## src/rtl/tub_scan_ctrl.sv

```systemverilog
// tub_scan_ctrl: time-multiplexed seven-segment scanner for common-anode
// digit boards. One active-low digit enable at a time, a configurable dwell
// per digit, an optional all-dark gap between digits against ghosting, and a
// one-cycle frame_done pulse each time the scan wraps back to digit 0.
// All outputs come straight from flops so the board pins never glitch.
module tub_scan_ctrl #(
  parameter int DIGITS      = 8,
  parameter int SCAN_CYCLES = 200000,
  parameter int GAP_CYCLES  = 2000,
  parameter int CNT_W       = 26
) (
  input  logic                       clk,
  input  logic                       rst_n,
  input  logic                       start,
  input  logic                       stop,
  input  logic [4*DIGITS-1:0]        digit_data,
  input  logic [DIGITS-1:0]          dp_mask,
  input  logic [DIGITS-1:0]          blank_mask,
  output logic [DIGITS-1:0]          led_en,
  output logic [7:0]                 led_seg,
  output logic [$clog2(DIGITS)-1:0]  scan_idx,
  output logic                       frame_done
);

  localparam int IDX_W = $clog2(DIGITS);
  localparam logic [IDX_W-1:0] IDX_LAST  = IDX_W'(DIGITS - 1);
  localparam logic [CNT_W-1:0] SCAN_LAST = CNT_W'(SCAN_CYCLES - 1);
  localparam logic [CNT_W-1:0] GAP_LAST  = CNT_W'((GAP_CYCLES > 0) ? GAP_CYCLES - 1 : 0);
  localparam bit               HAS_GAP   = (GAP_CYCLES > 0);

  typedef enum logic [1:0] {
    S_IDLE = 2'd0,
    S_ON   = 2'd1,
    S_GAP  = 2'd2
  } state_t;

  state_t            state_q, state_d;
  logic [CNT_W-1:0]  cnt_q, cnt_d;
  logic [IDX_W-1:0]  idx_q, idx_d, idx_nxt;
  logic [DIGITS-1:0] en_q, en_d;
  logic [7:0]        seg_q, seg_d;
  logic              fd_q, fd_d;
  logic              load;
  logic [IDX_W-1:0]  load_idx;

  // Hex nibble to active-low {g,f,e,d,c,b,a}.
  function automatic logic [6:0] hex_decode(input logic [3:0] nib);
    logic [6:0] s;
    case (nib)
      4'h0: s = 7'h40;
      4'h1: s = 7'h79;
      4'h2: s = 7'h24;
      4'h3: s = 7'h30;
      4'h4: s = 7'h19;
      4'h5: s = 7'h12;
      4'h6: s = 7'h02;
      4'h7: s = 7'h78;
      4'h8: s = 7'h00;
      4'h9: s = 7'h10;
      4'hA: s = 7'h08;
      4'hB: s = 7'h03;
      4'hC: s = 7'h46;
      4'hD: s = 7'h21;
      4'hE: s = 7'h06;
      default: s = 7'h0E;
    endcase
    return s;
  endfunction

  // Digit enables for a slot: one bit low, or all high when the digit is blanked.
  function automatic logic [DIGITS-1:0] slot_en(input logic [IDX_W-1:0] idx,
                                                input logic blank);
    logic [DIGITS-1:0] en;
    en = '1;
    if (!blank) en[idx] = 1'b0;
    return en;
  endfunction

  // Segment code for a slot; a blanked digit keeps every segment dark too.
  function automatic logic [7:0] slot_seg(input logic [3:0] nib,
                                          input logic dp,
                                          input logic blank);
    logic [7:0] s;
    if (blank) s = 8'hFF;
    else       s = {~dp, hex_decode(nib)};
    return s;
  endfunction

  // State, counter, index and registered pin drivers.
  always_ff @(posedge clk or negedge rst_n) begin
    if (!rst_n) begin
      state_q <= S_IDLE;
      cnt_q   <= '0;
      idx_q   <= '0;
      en_q    <= '1;
      seg_q   <= 8'hFF;
      fd_q    <= 1'b0;
    end else begin
      state_q <= state_d;
      cnt_q   <= cnt_d;
      idx_q   <= idx_d;
      en_q    <= en_d;
      seg_q   <= seg_d;
      fd_q    <= fd_d;
    end
  end

  // Next-state logic; the digit's nibble/dp/blank are sampled only on slot entry.
  always_comb begin
    idx_nxt  = (idx_q == IDX_LAST) ? '0 : idx_q + IDX_W'(1);
    state_d  = state_q;
    cnt_d    = cnt_q + CNT_W'(1);
    idx_d    = idx_q;
    en_d     = en_q;
    seg_d    = seg_q;
    fd_d     = 1'b0;
    load     = 1'b0;
    load_idx = idx_nxt;

    if (stop) begin
      state_d = S_IDLE;
      cnt_d   = '0;
      idx_d   = '0;
      en_d    = '1;
      seg_d   = 8'hFF;
    end else begin
      case (state_q)
        S_IDLE: begin
          cnt_d = '0;
          if (start) begin
            state_d  = S_ON;
            idx_d    = '0;
            load     = 1'b1;
            load_idx = '0;
          end
        end
        S_ON: begin
          if (cnt_q == SCAN_LAST) begin
            cnt_d = '0;
            if (HAS_GAP) begin
              state_d = S_GAP;
              en_d    = '1;
              seg_d   = 8'hFF;
            end else begin
              idx_d = idx_nxt;
              load  = 1'b1;
              fd_d  = (idx_q == IDX_LAST);
            end
          end
        end
        S_GAP: begin
          if (cnt_q == GAP_LAST) begin
            state_d = S_ON;
            cnt_d   = '0;
            idx_d   = idx_nxt;
            load    = 1'b1;
            fd_d    = (idx_q == IDX_LAST);
          end
        end
        default: begin
          state_d = S_IDLE;
          cnt_d   = '0;
          idx_d   = '0;
          en_d    = '1;
          seg_d   = 8'hFF;
        end
      endcase
    end

    if (load) begin
      en_d  = slot_en(load_idx, blank_mask[load_idx]);
      seg_d = slot_seg(digit_data[{load_idx, 2'b00} +: 4], dp_mask[load_idx],
                       blank_mask[load_idx]);
    end
  end

  assign led_en     = en_q;
  assign led_seg    = seg_q;
  assign scan_idx   = idx_q;
  assign frame_done = fd_q;

endmodule
```

## config.mk

```make
export PLATFORM = ihp-sg13g2
export DESIGN_NAME = tub_scan_ctrl
export DESIGN_NICKNAME = d
export VERILOG_FILES = /design/src/rtl/tub_scan_ctrl.sv
export SDC_FILE = /design/constraint.sdc
export NUM_CORES = 1
export LEC_CHECK = 0
export BUFFER_PORTS_ARGS = -buffer_cell sg13g2_buf_2
export CORE_UTILIZATION = 35
export CTS_CLUSTER_DIAMETER = 200
export DETAILED_ROUTE_END_ITERATION = 16
export GPL_TIMING_DRIVEN = 0
export PLACE_DENSITY = 0.67
export RECOVER_POWER = 100
export SYNTH_ARGS = -nofsm -noshare
export SYNTH_HDL_FRONTEND = slang
export SYNTH_SLANG_ARGS = --single-unit
export TNS_END_PERCENT = 1
```

## constraint.sdc

```tcl
create_clock -name clk -period 1.85 [get_ports clk]
set_input_delay 0.185 -clock clk [delete_from_list [all_inputs] [get_ports clk]]
set_output_delay 0.185 -clock clk [all_outputs]
set_load 0.03 [all_outputs]
```

# Yosys cells after proc, flatten, opt, wreduce, memory -nomap -nowiden
# Memories as Yosys holds them, arrays and structs flattened.
# Index checks and enable logic that the tools add are counted.
# Widths: inputs -> output; s select.
dict set report classes {
  n_addsub 2
  order_cmp 2
  eq_ne 11
  shifts 1
  muxes 37
  bitwise_logic 2
  n_reduce_logical 6
}
# cell count
set ops {}
lappend ops {{$mux 26} 3}
lappend ops {{$pmux 26 s2} 1}
lappend ops {{$mux 8} 6}
lappend ops {{$shiftx 32x6->4} 1}
lappend ops {{$add 26x1->26 const B} 1}
lappend ops {{$eq 26x11->1 const B} 1}
lappend ops {{$eq 26x18->1 const B} 1}
lappend ops {{$mux 3} 7}
lappend ops {{$pmux 8 s2} 1}
lappend ops {{$mux 1} 9}
lappend ops {{$ne 3x3->1 const B} 3}
lappend ops {{$pmux 3 s3} 1}
lappend ops {{$mux 2} 4}
lappend ops {{$not 8->8} 1}
lappend ops {{$bmux 1 s3} 2}
lappend ops {{$pmux 2 s3} 1}
lappend ops {{$reduce_and 3->1} 2}
lappend ops {{$lt 3x4->1 const B} 1}
lappend ops {{$ne 4x4->1 const B} 1}
lappend ops {{$add 3x1->3 const B} 1}
lappend ops {{$demux 1 s3} 1}
lappend ops {{$eq 3x3->1 const B} 1}
lappend ops {{$ge 3x1->1 const B} 1}
lappend ops {{$ne 3x1->1 const B} 1}
lappend ops {{9 further kinds} 9}
dict set report totals {
  reg_bits 48
  mem_bits_ro 112
  input_bits 52
  out_inout_bits 20
  word_cells 68
  memories 1
}
# name words width read_ports rd_clocked_by_memory_dff wr line_no
set mem_list {}
lappend mem_list {{(no name shown)} 16 7 1 0 0 49} ;# case (nib)

# Longest topological paths before layout
# Gate-level depths: netlist of run 1.
dict set report depth {
  ltp_word 12
  depth_mapped 10
  depth_no_buf 7
}

# Least setup slack after synthesis of run 1
# OpenSTA, ideal clock, no wires.
dict set report synth_timing {
  path_type {reg2reg}
  from {register idx_q[1], in the netlist scan_idx[1]}
  to {register seg_q[0], in the netlist led_seg[0]}
  arrival_time_ns 1.345
  required_time_ns 1.731
  slack_ns 0.386
  stages_incl_launch_ff 10
  synth_period_minus_slack_ns 1.464
  path_cell_list {dfrbpq_1 -> buf_1 -> buf_4 -> nand3_1 -> a221oi_1 -> o21ai_1 -> buf_1 -> nor4_1 -> nor2b_1 -> a21o_1}
}
dict set report synth_between {
  elab_chain_len 9
  elab_cells_between_ends 12
  classes_between {add/sub (1); eq/ne (1); shift (1); mux (8); memory (1)}
}
# element line_no
set synth_rtl {}
lappend synth_rtl {{start, declared} 39} ;# logic [IDX_W-1:0] idx_q, idx_d, idx_nxt;
lappend synth_rtl {{start signal, assigned} 101} ;# idx_q <= idx_d;
lappend synth_rtl {{$add 3x1->3 / $eq 3x3->1 (equally long branches)} 110} ;# idx_nxt = (idx_q == IDX_LAST) ? '0 : idx_q + IDX_W'(1);
lappend synth_rtl {{$mux 3 *} 110}
lappend synth_rtl {{$mux 3} 130} ;# if (start) begin
lappend synth_rtl {{$mux 3} 127} ;# case (state_q)
lappend synth_rtl {{$mux 3 *} 120} ;# if (stop) begin
lappend synth_rtl {{$shiftx 32x6->4 / $bmux 1 s3 (equally long branches)} {172, 173}}
lappend synth_rtl {{$mem_v2 16x7 / $mux 1 (equally long branches)} n/a}
lappend synth_rtl {{$mux 8 *} 84} ;# if (blank) s = 8'hFF;
lappend synth_rtl {{$mux 8 *} 170} ;# if (load) begin
lappend synth_rtl {{end signal, assigned} 103} ;# seg_q <= seg_d;
lappend synth_rtl {{end, declared} 41} ;# logic [7:0] seg_q, seg_d;
# Mark *: on every way between the ends. The rest lies on a longest branch, timed or not. The select of a mux whose other input is x is not followed.
# A chain may end at the register's enable or synchronous reset.

# Worst setup path after layout of run 1
dict set report layout_timing {
  from {register cnt_q[10]}
  to {register en_q[6], in the netlist led_en[6]}
}
dict set report layout_between {
  elab_chain_len 6
  elab_cells_between_ends 9
  classes_between {eq/ne (4); mux (4); reduce/logical (1)}
}
# element line_no
set layout_rtl {}
lappend layout_rtl {{start, declared} 38} ;# logic [CNT_W-1:0] cnt_q, cnt_d;
lappend layout_rtl {{start signal, assigned} 100} ;# cnt_q <= cnt_d;
lappend layout_rtl {{$eq 26x11->1} 152} ;# if (cnt_q == GAP_LAST) begin
lappend layout_rtl {{$mux 1} 152}
lappend layout_rtl {{$pmux 1 s2} 127}
lappend layout_rtl {{$mux 1} 120}
lappend layout_rtl {{$ne 4x4->1 (no source line) / $ne 3x1->1 (equally long branches)} n/a}
lappend layout_rtl {{$reduce_and 2->1 (no source line)} n/a}
lappend layout_rtl {{end signal, assigned} 102} ;# en_q <= en_d;
lappend layout_rtl {{end, declared} 40} ;# logic [DIGITS-1:0] en_q, en_d;
# Several ways; a longest one is shown, not always the timed one.

==> run summary, run 1 <==
The first element of the critical path is cnt_q[10]. The clock drives 48 sinks. The largest single stage delay on the critical path is 250 ps. The logs give 5 for the first-pass iteration count of the detailed router and 240 ps for the worst-skew pair later-pin latency.

After detailed routing, the average wire length per cell comes to 25.5 µm. Entering global routing, the biggest net connects 9 pins. The power spent charging and discharging nets is 0.000442 W, and the cell area after synthesis is 5420 µm².

The number of placed cells counting well taps was 460. The most numerous cell type found on the critical path is buf_1. The quantity of I/O buffers inserted on ports is 71, and the largest buffer count on any clock path is 2. The run gives 216 ps as the final hold slack. The total count of hold-check failures in the final report is 0. The number of synthesized register bits is 48, and the area of the die is 25400 µm². Among all stages on the critical path, the largest delay is contributed by nor4_2. Counting I/O delays and the setup requirement, the final critical path takes 1740 ps. The half-perimeter wire length after detailed placement was 9.89 mm. After the last flow step, the layout net total stands at 537. The worst hold-check path type was in -> reg. The worst setup path is captured at a flop. Global routing consumed, over all layers together, 6.62% of the routing resources.

The transition at the pin with the smallest max-transition slack came out at 242 ps. The via count normalized by instance count works out to 5.90. The number of tapcells was 0; the flop-to-flop setup slack was 110 ps. Headroom to the max-slew limit came out at 90.4%. The first global-routing pass estimated 19.6 mm of wire. The count of antenna diodes in the layout was 0. For this block, the initial DRC count from the detailed router was 161. The logs give 0 for the final number of max-transition violations and 1860 ps for the arrival time reported for the critical path endpoint.

The tree is rooted in a buf_4. The tools report the total length of routed Metal3 wires as 5.63 mm. The flow ran to the end, and the final reports show no timing, DRC or antenna violations. Clock tree synthesis inserted a total of 9 buffers. The overall power after layout was 0.00221 W; the total number of placement rows was 32. Top-level I/O count: 72.

The logs give 4280 µV for the worst supply voltage drop on vdd and 420 for the net count after synthesis. For this block, wires on Metal2 add up to 6.46 mm. The die is 159 µm wide. Net switching is 20.0% of the power. The run gives 36.2% as the initial cell density of the core. The worst path uses 94.3% of the clock period. The final worst clock skew is 11.4 ps, and the standby leakage power is 551 nW. The tools report the number of fillers in the final layout as 960.

The tool flagged a number of max-cap violations equal to 0. The number of buffers inserted for hold repair after clock tree synthesis is 0, and the remaining routing DRC violations is 0. After synthesis, the netlist uses 33 different library cells. Setup repair after global routing could not meet its margin everywhere. The run gives 1970 ps as the data required time of the worst path. The critical path is of the reg -> reg type. After floorplanning, the core was sized to cover 15000 µm². Setup violations remaining at the end of the flow were counted as 0.

The detailed router placed 2850 vias in this run. In this run the worst path has a maximum fanout of 8. The share of post-route cells with drive strength above 1 was 19.7%. The sequential share of power was 66.6%; the clock network fraction of total power was 18.4%. The number of antenna violations at the first check in global routing came out at 0.

Walking the worst path, the cells encountered are nor2b_2 > nand4_1 > nor4_2 > buf_1 > and2_1 > o21ai_1 > buf_2 > buf_1 > buf_1 > nand2_1 > o21ai_1. For the count of synthesis-stage warnings from yosys, the log shows 1. The die is 159 µm tall.

The mean post-synth cell area was 14.7 µm². The tools report the maximum level of the CTS H-tree as 3. The total overflow left after global routing is 0.

TritonCTS built the clock tree. The final weighted congestion in routability-driven placement came out at 0.559. STA classifies the critical path startpoint as a flop. The area growth from synthesis to layout is 19.9%. The detail route stage leaves a number of antenna-violating nets equal to 0. The source of the worst register-to-register timing path was cnt_q[10]. The number of global-route vias before repair came out at 3046. Of the synthesized area, sequential elements account for 43.4%. Once layout is complete, the cells apart from fillers number 483. The areal power density over the cells came out at 340 nW/µm². In the detailed route, the total length drawn on Metal4 is 222 µm. The combinational cell fraction of total power was 15.0%.

In the synthesized netlist the dominant register cell turns out to be dfrbpq_1. Based on the critical path, the design can be clocked at up to 573 MHz. The worst hold path begins at stop. Synthesis produced 368 cells.

The clock transition at the registers of the reported paths was 50 ps; the internal cell power was 0.00177 W. The number of max-fanout violations in the final report was 0; the total wire length after detailed routing was 12.3 mm.
[state kept, by name, summed over array words and instances, names as in the netlist]
register,count
cnt_q,26
led_en,8
led_seg,8
scan_idx,3
state_q,2
frame_done,1
[power by group through the flow]
stage	sequential, W	clock, W	combinational (W)
after floorplan	0.00149	0	0.000189
after global placement	0.00149	0	0.000297
after detailed placement	0.00149	0	0.000321
after CTS	0.00147	0.000413	0.000324
after global routing	0.00147	0.000452	0.000368
final	0.00147	0.000407	0.000333
[path summary, 6_finish.rpt]
check | end | cells past startpoint
setup / recovery | led_en[6] | 11
hold / removal | cnt_q[9] | 3
setup reg to reg | led_en[6] | 11
hold reg to reg | led_seg[4] | 2
max in group asynchronous | led_en[1] | 4
min in group asynchronous | cnt_q[22] | 3
[layer usage]
layer   vias up  part of all wire, %  track usage (%)
Metal5        -                    0                0
Metal4        0                  1.8                0
Metal3       43                   46             10.7
Metal2     1306                   53             16.4
Metal1     1501                    -                -
[logic make-up after synthesis]
kind of cell / share of synthesized area [%]
and+or+nand+nor: 28.3
AOI/OAI and AO/OA: 11.2
DFF: 43.4
buffers and inverters: 5.72
xor gates and xnor gates: 7.23
muxes: 4.12
[cell type report]
cell class / count / area, µm² / share of cell area, %
multi-input cells: 275 / 2790 / 42.8
flip-flops and latches: 48 / 2360 / 36.3
repair buffers: 106 / 911 / 14.0
plain buffers: 17 / 161 / 2.48
clock buffers: 9 / 131 / 2.01
inverters: 28 / 156 / 2.40
[what timing repair did]
action | CTS | global route
pin swaps | 3 | 11
gates resized for setup | 6 | 18
endpoints found under the setup margin | 13 | 14
setup buffers | 3 | 11
[cells in the mapped netlist (3+ instances only)]
master,n,share of area [%]
nand2_1,49,6.6
dfrbpq_1,48,43
nor2_1,36,4.8
o21ai_1,32,5.4
inv_1,27,2.7
nand3_1,22,3.7
and2_1,18,3.0
nand2b_1,15,2.5
a21oi_1,14,2.3
xor2_1,14,3.7
xnor2_1,13,3.5
buf_1,10,1.3
nand4_1,10,2.0
nor2b_1,10,1.7
a22oi_1,8,1.6
a21o_1,6,1.4
mux2_1,6,2.0
buf_2,5,0.84
mux4_1,3,2.1
or2_1,3,0.50
[placed cells by master, fill, tap and decap left out, types with 6 or more instances in the layout]
| master | netlist | layout |
|---|---|---|
| xor2_1 | 14 | 14 |
| nand2b_1 | 15 | 15 |
| buf_4 | 1 | 15 |
| nor2b_1 | 10 | 9 |
| nand4_1 | 10 | 10 |
| nand2_1 | 49 | 48 |
| inv_1 | 27 | 26 |
| o21ai_1 | 32 | 32 |
| mux2_1 | 6 | 6 |
| nand3_1 | 22 | 22 |
| buf_1 | 10 | 50 |
| a22oi_1 | 8 | 8 |
| and2_1 | 18 | 18 |
| xnor2_1 | 13 | 13 |
| nor2_1 | 36 | 36 |
| dfrbpq_1 | 48 | 45 |
| a21o_1 | 6 | 6 |
| buf_2 | 5 | 66 |
| a21oi_1 | 14 | 13 |
[stage by stage]
stage	utilization [%]	instance area, µm²	worst slack (ps)	TNS, ps
final	43.4	6500	106	0
after global routing	43.4	6500	-16.6	-16.6
after CTS	42.6	6380	3.12	0
after detailed placement	41.5	6220	-189	-1050
after global placement	40.5	6070	55.0	0
after floorplan	-	5420	386	0
[worst max-delay path, delay by kind of cell (launching register included)]
kind | cells | cell delay, ps
AOI/OAI and AO/OA | 2 | 120
and+or+nand+nor | 5 | 730
buffers and inverters | 4 | 570
DFF | 1 | 210
Note: power is estimated with default switching activity, not from simulation.
==> run 2, diff against run 1 <==
--- a/config.mk
+++ b/config.mk
@@ -6,6 +6,7 @@
 export NUM_CORES = 1
 export LEC_CHECK = 0
 export BUFFER_PORTS_ARGS = -buffer_cell sg13g2_buf_2
+export CORE_MARGIN = 20
 export CORE_UTILIZATION = 35
 export CTS_CLUSTER_DIAMETER = 200
 export DETAILED_ROUTE_END_ITERATION = 16
==> run 2 against run 1 <==
First-iteration DRC count up 20%. Worst hold slack worse by 1.5 ps. Routed wire length about the same. Maximum frequency up 0.40%. Count of clock-buffer cells in the layout unchanged. Clock power down 2%. Core utilization down 0.75 points. Non-clock buffer count down 8. Combinational power down 4%. Critical path depth up 1. Via count down 0.53%. Final cell count down 1.7%.
==> run summary, run 2 (synthesis gave the netlist of run 1 again) <==
The floorplan step set the die height to 164 µm. For this design, the slowest cell found on the critical path is dfrbpq_1. In this run the power density over the cells is 342 nW/µm². Static timing analysis puts the maximum clock frequency at 576 MHz. The clock passes through at most 2 buffers. The post-route netlist has 18.5% of its cells at a drive strength greater than 1. Setup violations remaining at the end of the flow were counted as 0. Buffers inserted during clock tree synthesis total 9. Clock tree synthesis found a total of 48 sinks. The tools report the root cell of the clock tree as buf_4. The most flop-heavy register is cnt_q. Global routing used 6.30% of the available tracks across all layers. The total length of routed Metal3 wires was 5.67 mm; the pin count of the biggest net entering global routing was 9. Clock transition at the registers of the reported paths: 50 ps.

The worst path needs 1740 ps of the cycle, external delays included. Number of max-cap violations: 0. The final number of max-transition violations is 0.

Before CTS, the worst setup slack after placement is -110 ps. In this run the critical register-to-register path is launched from scan_idx[1]. 0 antenna diodes ended up in the layout.

For this design the static power due to leakage is 556 nW. During I/O placement, the number of pins put on the boundary was 72. The tools report the Metal2 layer wirelength in the final routing as 6.39 mm. The congestion estimate from routability-driven global placement came to 0.543. Setup slack on the worst reg-to-reg path comes out at 110 ps. The logs give 42.7% for the final design utilization and 0 for the number of antenna-violating nets in the routed design. After layout, the worst setup slack is 113 ps. The via count normalized by instance count came out at 5.97. The worst supply voltage drop on vdd was 4070 µV. The number of cells on the worst reg-to-reg path is 12. Counting instances, the worst hold path has a depth of 3. The tools report the critical path endpoint category as a flop. The run gives 2835 as the number of vias in the routed layout.

The flow ran to the end, and the final reports show no timing, DRC or antenna violations. The overall die width works out to 164 µm. The number of hold buffers added after CTS was 0. The final worst-path cycle share was 93.9%. The H-tree was split into 3 levels.

After detailed routing, the number of remaining DRC violations is 0. The transition at the pin with the smallest max-transition slack is 301 ps, and the data required time of the worst path is 1970 ps. The total overflow left after global routing is 0.

For the first-pass iteration count of the detailed router, the log shows 4. TritonCTS built the clock tree. The detailed-routed wire length on Metal4 was 256 µm; the critical path depth was 12. Walking the worst path, the cells encountered are buf_2 > buf_4 > buf_4 > buf_4 > nand3_1 > a221oi_1 > o21ai_1 > buf_1 > buf_2 > nor4_2 > nor2b_1 > a21o_1.

The logs give 230 ps for the worst-skew pair later-pin latency and 7.73 ps for the final worst clock skew. By startpoint and endpoint, the worst setup path is classified as reg -> reg. The path class of the tightest hold or removal check is in -> reg.

The die covers 27100 µm². The capture instance of the worst register-to-register path was led_seg[0]. In the layout the commonest cells are 65 x buf_2, 48 x nand2_1, 48 x dfrbpq_1, 46 x buf_1, 36 x nor2_1. The worst pin sits at a relative slew slack of 88.0%. The average wire per standard cell was 25.9 µm; the total number of placement rows was 32. Together, buffers and inverters on the worst path number 6.

The first element of the critical path was scan_idx[1]. The net count of the finished layout is 529. The family of cells with the greatest summed delay on the critical path is buffers and inverters.

Summing internal, switching and leakage power gives 0.00219 W. The quantity of I/O buffers inserted on ports was 71; the biggest fanout along the worst timing path was 8. The number of antenna violations at the first check in global routing is 0, and the arrival time reported for the critical path endpoint is 1860 ps. Wires add up to 12.3 mm. Once the floorplan was initialized, standard cells occupied 36.1% of the core.

STA classifies the critical path startpoint as a flop. The design received a total of 0 well taps at floorplan. The number of global-route vias before repair came out at 2994. For this run, the slowest stage of the critical path takes 220 ps. The tools report the half-perimeter wire length after detailed placement as 9.96 mm. Setup repair after global routing could not meet its margin everywhere.

The tools report the startpoint of the worst hold path as stop. Number of max-fanout violations in the final report: 0. The sum of negative setup slack came out at 0 ps. In this run, the number of DRC markers left after iteration 0 of detailed routing was 194. Hold timing on the final database bottoms out at a slack of 215 ps.

The first global-routing pass estimated 19.3 mm of wire. In this design, the critical path's most frequently occurring cell is buf_4. The core region is 15000 µm².

The register with the most flip-flops in the layout has 26 of them. The worst hold path terminates at cnt_q[4]. The most common cell after layout, fill and taps aside is buf_2. The total count of hold-check failures in the final report was 0; the synthesis-to-layout area growth was 18.3%.
[run 2: changes by cell type in the layout (fill, tap and decap cells not counted), moves of 3 or more]
| cell | change |
|---|---|
| buf_1 | -4 |
| buf_4 | -3 |
| dfrbpq_1 | +3 |
| dfrbpq_2 | -3 |
[run 2: final cells by class]
class / instances / area [µm²]
fill: 987 / 8620
multi-input combinational: 275 / 2790
sequential: 48 / 2350
timing repair buffer: 98 / 831
buffer: 17 / 160
inverter: 28 / 156
clock buffer: 9 / 131
[run 2: routing by layer]
layer	GRT usage, %	share of wire (%)
Metal5	0	0.073
Metal4	0	2.1
Metal3	10.4	46
Metal2	15.3	52
[run 2: stage by stage]
step / cells / cell area (µm²)
CTS: 471 / 6370
global placement: 439 / 6070
detailed placement: 459 / 6210
finish: 475 / 6410
global route: 475 / 6410
floorplan: 368 / 5420
[run 2: worst max-delay path by stage]
stage,endpoint,slack [ps]
floorplan,led_seg[0],390
global placement,led_en[5],80
detailed placement,led_seg[1],-110
CTS,led_seg[1],9
global route,led_seg[3],-20
finish,led_seg[0],110
[run 2: timing repair]
item	in CTS	in global routing
endpoints found under the hold margin	0	0
endpoints found under the setup margin	11	16
resized for setup	2	15
pin swaps	2	6
setup buffers	3	4
[run 2: worst register-to-register path: stages, from the launching register on]
cell      delay [ps]
dfrbpq_1         220
buf_2            110
buf_4            120
buf_4            110
buf_4            120
nand3_1           90
a221oi_1         180
o21ai_1          120
buf_1            110
buf_2            130
nor4_2           150
nor2b_1           60
a21o_1           120
[run 2: where the power goes]
group,switching (W),internal [W]
clock,0.000221,0.000179
combinational,0.000193,0.000128
sequential,0.0000162,0.00145
total,0.000430,0.00176
==> run 3, diff against run 2 <==
--- a/config.mk
+++ b/config.mk
@@ -9,10 +9,11 @@
 export CORE_MARGIN = 20
 export CORE_UTILIZATION = 35
 export CTS_CLUSTER_DIAMETER = 200
+export CTS_CLUSTER_SIZE = 5
 export DETAILED_ROUTE_END_ITERATION = 16
+export GPL_ROUTABILITY_DRIVEN = 1
 export GPL_TIMING_DRIVEN = 0
 export PLACE_DENSITY = 0.67
-export RECOVER_POWER = 100
 export SYNTH_ARGS = -nofsm -noshare
 export SYNTH_HDL_FRONTEND = slang
 export SYNTH_SLANG_ARGS = --single-unit
==> run 3 against run 2 <==
Via count fell by 0.25%. Sequential share of layout area is 0.21 points lower. Global-route usage unchanged. Core utilization increased by 0.24 points. Non-clock buffer count stayed put. Die area stayed put. Critical endpoint unchanged. Largest cell class unchanged. Highest routed layer unchanged.
==> run summary, run 3 (synthesis gave the netlist of run 1 again) <==
Pin placement for this block handled 72 I/O pins. The floorplan step set the die height to 164 µm. Area of the die: 27100 µm². In the layout the commonest cells are 85 x buf_2, 48 x nand2_1, 48 x dfrbpq_1, 36 x nor2_1, 32 x o21ai_1.

The time the final worst path needs with I/O delays and setup came out at 1760 ps. The number of antenna diodes in the final layout is 0. The average wire per standard cell is 26.0 µm, and the count of nets after finishing is 529.

Across the whole layout, storage elements account for 2350 µm². The worst hold-check path type was in -> reg. The completed layout was analyzed and its total power is 0.00220 W. The H-tree was split into 3 levels. CTS placed an instance of buf_4 at the clock tree root. Counting the fill cells in the layout gives 977. The core area was 15000 µm². The number of max-cap violations is 0, and the total length of routed Metal3 wires is 5.68 mm. The data required time of the worst path is 1970 ps.

The first TritonRoute pass finished after 4 iterations. The worst setup path is launched from a flop. The logs give 9.96 mm for the half-perimeter wire length after detailed placement and 169 for the number of violations reported at the end of detailed-routing iteration 0. The number of sinks on the clock net was 48. The run gives 0 as the number of max-fanout violations in the final report.

Summed over all cells, the static leakage comes to 556 nW. The final number of max-transition violations is 0, and the global-route wire length before repair is 19.3 mm. Routability-driven placement finished with a final weighted congestion of 0.543.

Measured against its own limit, the worst slew margin works out to 88.1%. The worst-skew pair later-pin latency was 230 ps; the overall die width was 164 µm. The multi-input combinational cells in the finished layout cover a total of 2790 µm².

In this run, CTS created clock tree buffers numbering 9. The synthesis-to-layout area growth was 18.9%. After floorplanning, the core was divided into 32 placement rows. Timing-limited maximum frequency: 570 MHz. Setup violations remaining at the end of the flow were counted as 0. Across the VDD grid, the largest voltage drop is 4140 µV. The tools report the number of vias in the routed layout as 2828. For this configuration, the core starts out at a cell density of 36.1%. The final design utilization is 42.9%, and the detailed-routed wire length on Metal4 is 188 µm. The final worst-path cycle share is 94.9%, and the clock transition at the registers of the reported paths is 50 ps. The most common cell after layout, fill and taps aside was buf_2. In the final routing, the length of wire on Metal2 measures 6.48 mm. The total routing resource utilization after global routing was 6.30%.

The remaining routing DRC violations is 0, and the via count normalized by instance count is 5.95. TritonCTS built the clock tree. The number of tapcells is 0, and the largest buffer count on any clock path is 2.

Number of antenna-violating nets in the routed design: 0. The total wire length after detailed routing was 12.4 mm. The flow ran to the end, and the final reports show no timing, DRC or antenna violations.

The share of post-route cells with drive strength above 1 was 22.7%; the arrival time reported for the critical path endpoint was 1880 ps. The total count of hold-check failures in the final report came out at 0. The areal power density over the cells came out at 341 nW/µm². Setup repair after global routing could not meet its margin everywhere.

The logs give 90 ps for the flop-to-flop setup slack and 2994 for the number of global-route vias before repair. The final worst clock skew was 9.30 ps; the quantity of I/O buffers inserted on ports was 71. The register with the most flip-flops in the layout has 26 of them. Type of the worst setup path: reg -> reg. Ranked by flip-flop count, first place goes to cnt_q.

The tools report the total congestion overflow after global routing as 0. The critical path endpoint category is a flop. The biggest fanout along the worst timing path is 8, and the transition at the pin with the smallest max-transition slack is 298 ps. Entering global routing, the biggest net connects 9 pins. Number of antenna violations at the first check in global routing: 0.
-- run 3: critical path, cell delays in order (launching register included) --
cell and delay [ps]:
dfrbpq_1 230, buf_2 110, buf_4 110, buf_4 110
buf_4 120, nand3_1 90, a221oi_1 180, o21ai_1 130
buf_1 120, buf_2 130, nor4_2 150, nor2b_1 60
a21o_1 120
-- run 3: worst paths after layout --
| check | start | to | depth (start not counted) |
|---|---|---|---|
| max | scan_idx[1] | led_seg[0] | 12 |
| max reg2reg | scan_idx[1] | led_seg[0] | 12 |
| min in group asynchronous | rst_n | cnt_q[23] | 2 |
| min reg2reg | led_seg[2] | led_seg[2] | 2 |
| max in group asynchronous | rst_n | cnt_q[9] | 4 |
| min | stop | cnt_q[4] | 3 |
-- run 3: through the flow --
step           setup slack (ps)  instance area [µm²]  TNS (ps)  cells  hold slack (ps)
2_1_floorplan               386                 5420         0    368              262
3_3_place_gp               77.6                 6070         0    439              273
3_5_place_dp               -110                 6210      -565    459              277
4_1_cts                    8.68                 6370         0    471              207
5_1_grt                   -17.1                 6450     -25.1    475              208
6_report                   95.0                 6450         0    475              216
-- run 3: power breakdown --
group,total [W],internal (W),switching [W]
registers,0.00147,0.00145,0.0000163
logic,0.000327,0.000134,0.000193
clock network,0.000402,0.000179,0.000222
-- run 3: cell type report --
class                           count  area share [%]
Buffer                             17            2.48
Clock buffer                        9            2.03
Inverter                           28            2.42
Multi-Input combinational cell    275            43.2
Sequential cell                    48            36.5
Timing Repair Buffer               98            13.4
-- run 3: routing by layer --
layer / vias up / part of all wire, % / track usage [%]
Metal5: - / 0.073 / 0
Metal1: 1488 / - / -
Metal3: 46 / 46 / 10.4
Metal2: 1292 / 52 / 15.3
Metal4: 2 / 1.5 / 0
-- run 3: timing repair --
item | in CTS | in global routing
hold buffers | 0 | 0
setup buffers | 3 | 4
cloned | 0 | 0
endpoints found under the hold margin | 0 | 0
gates resized for setup | 2 | 15
endpoints found under the setup margin | 11 | 16
pin swaps | 2 | 6
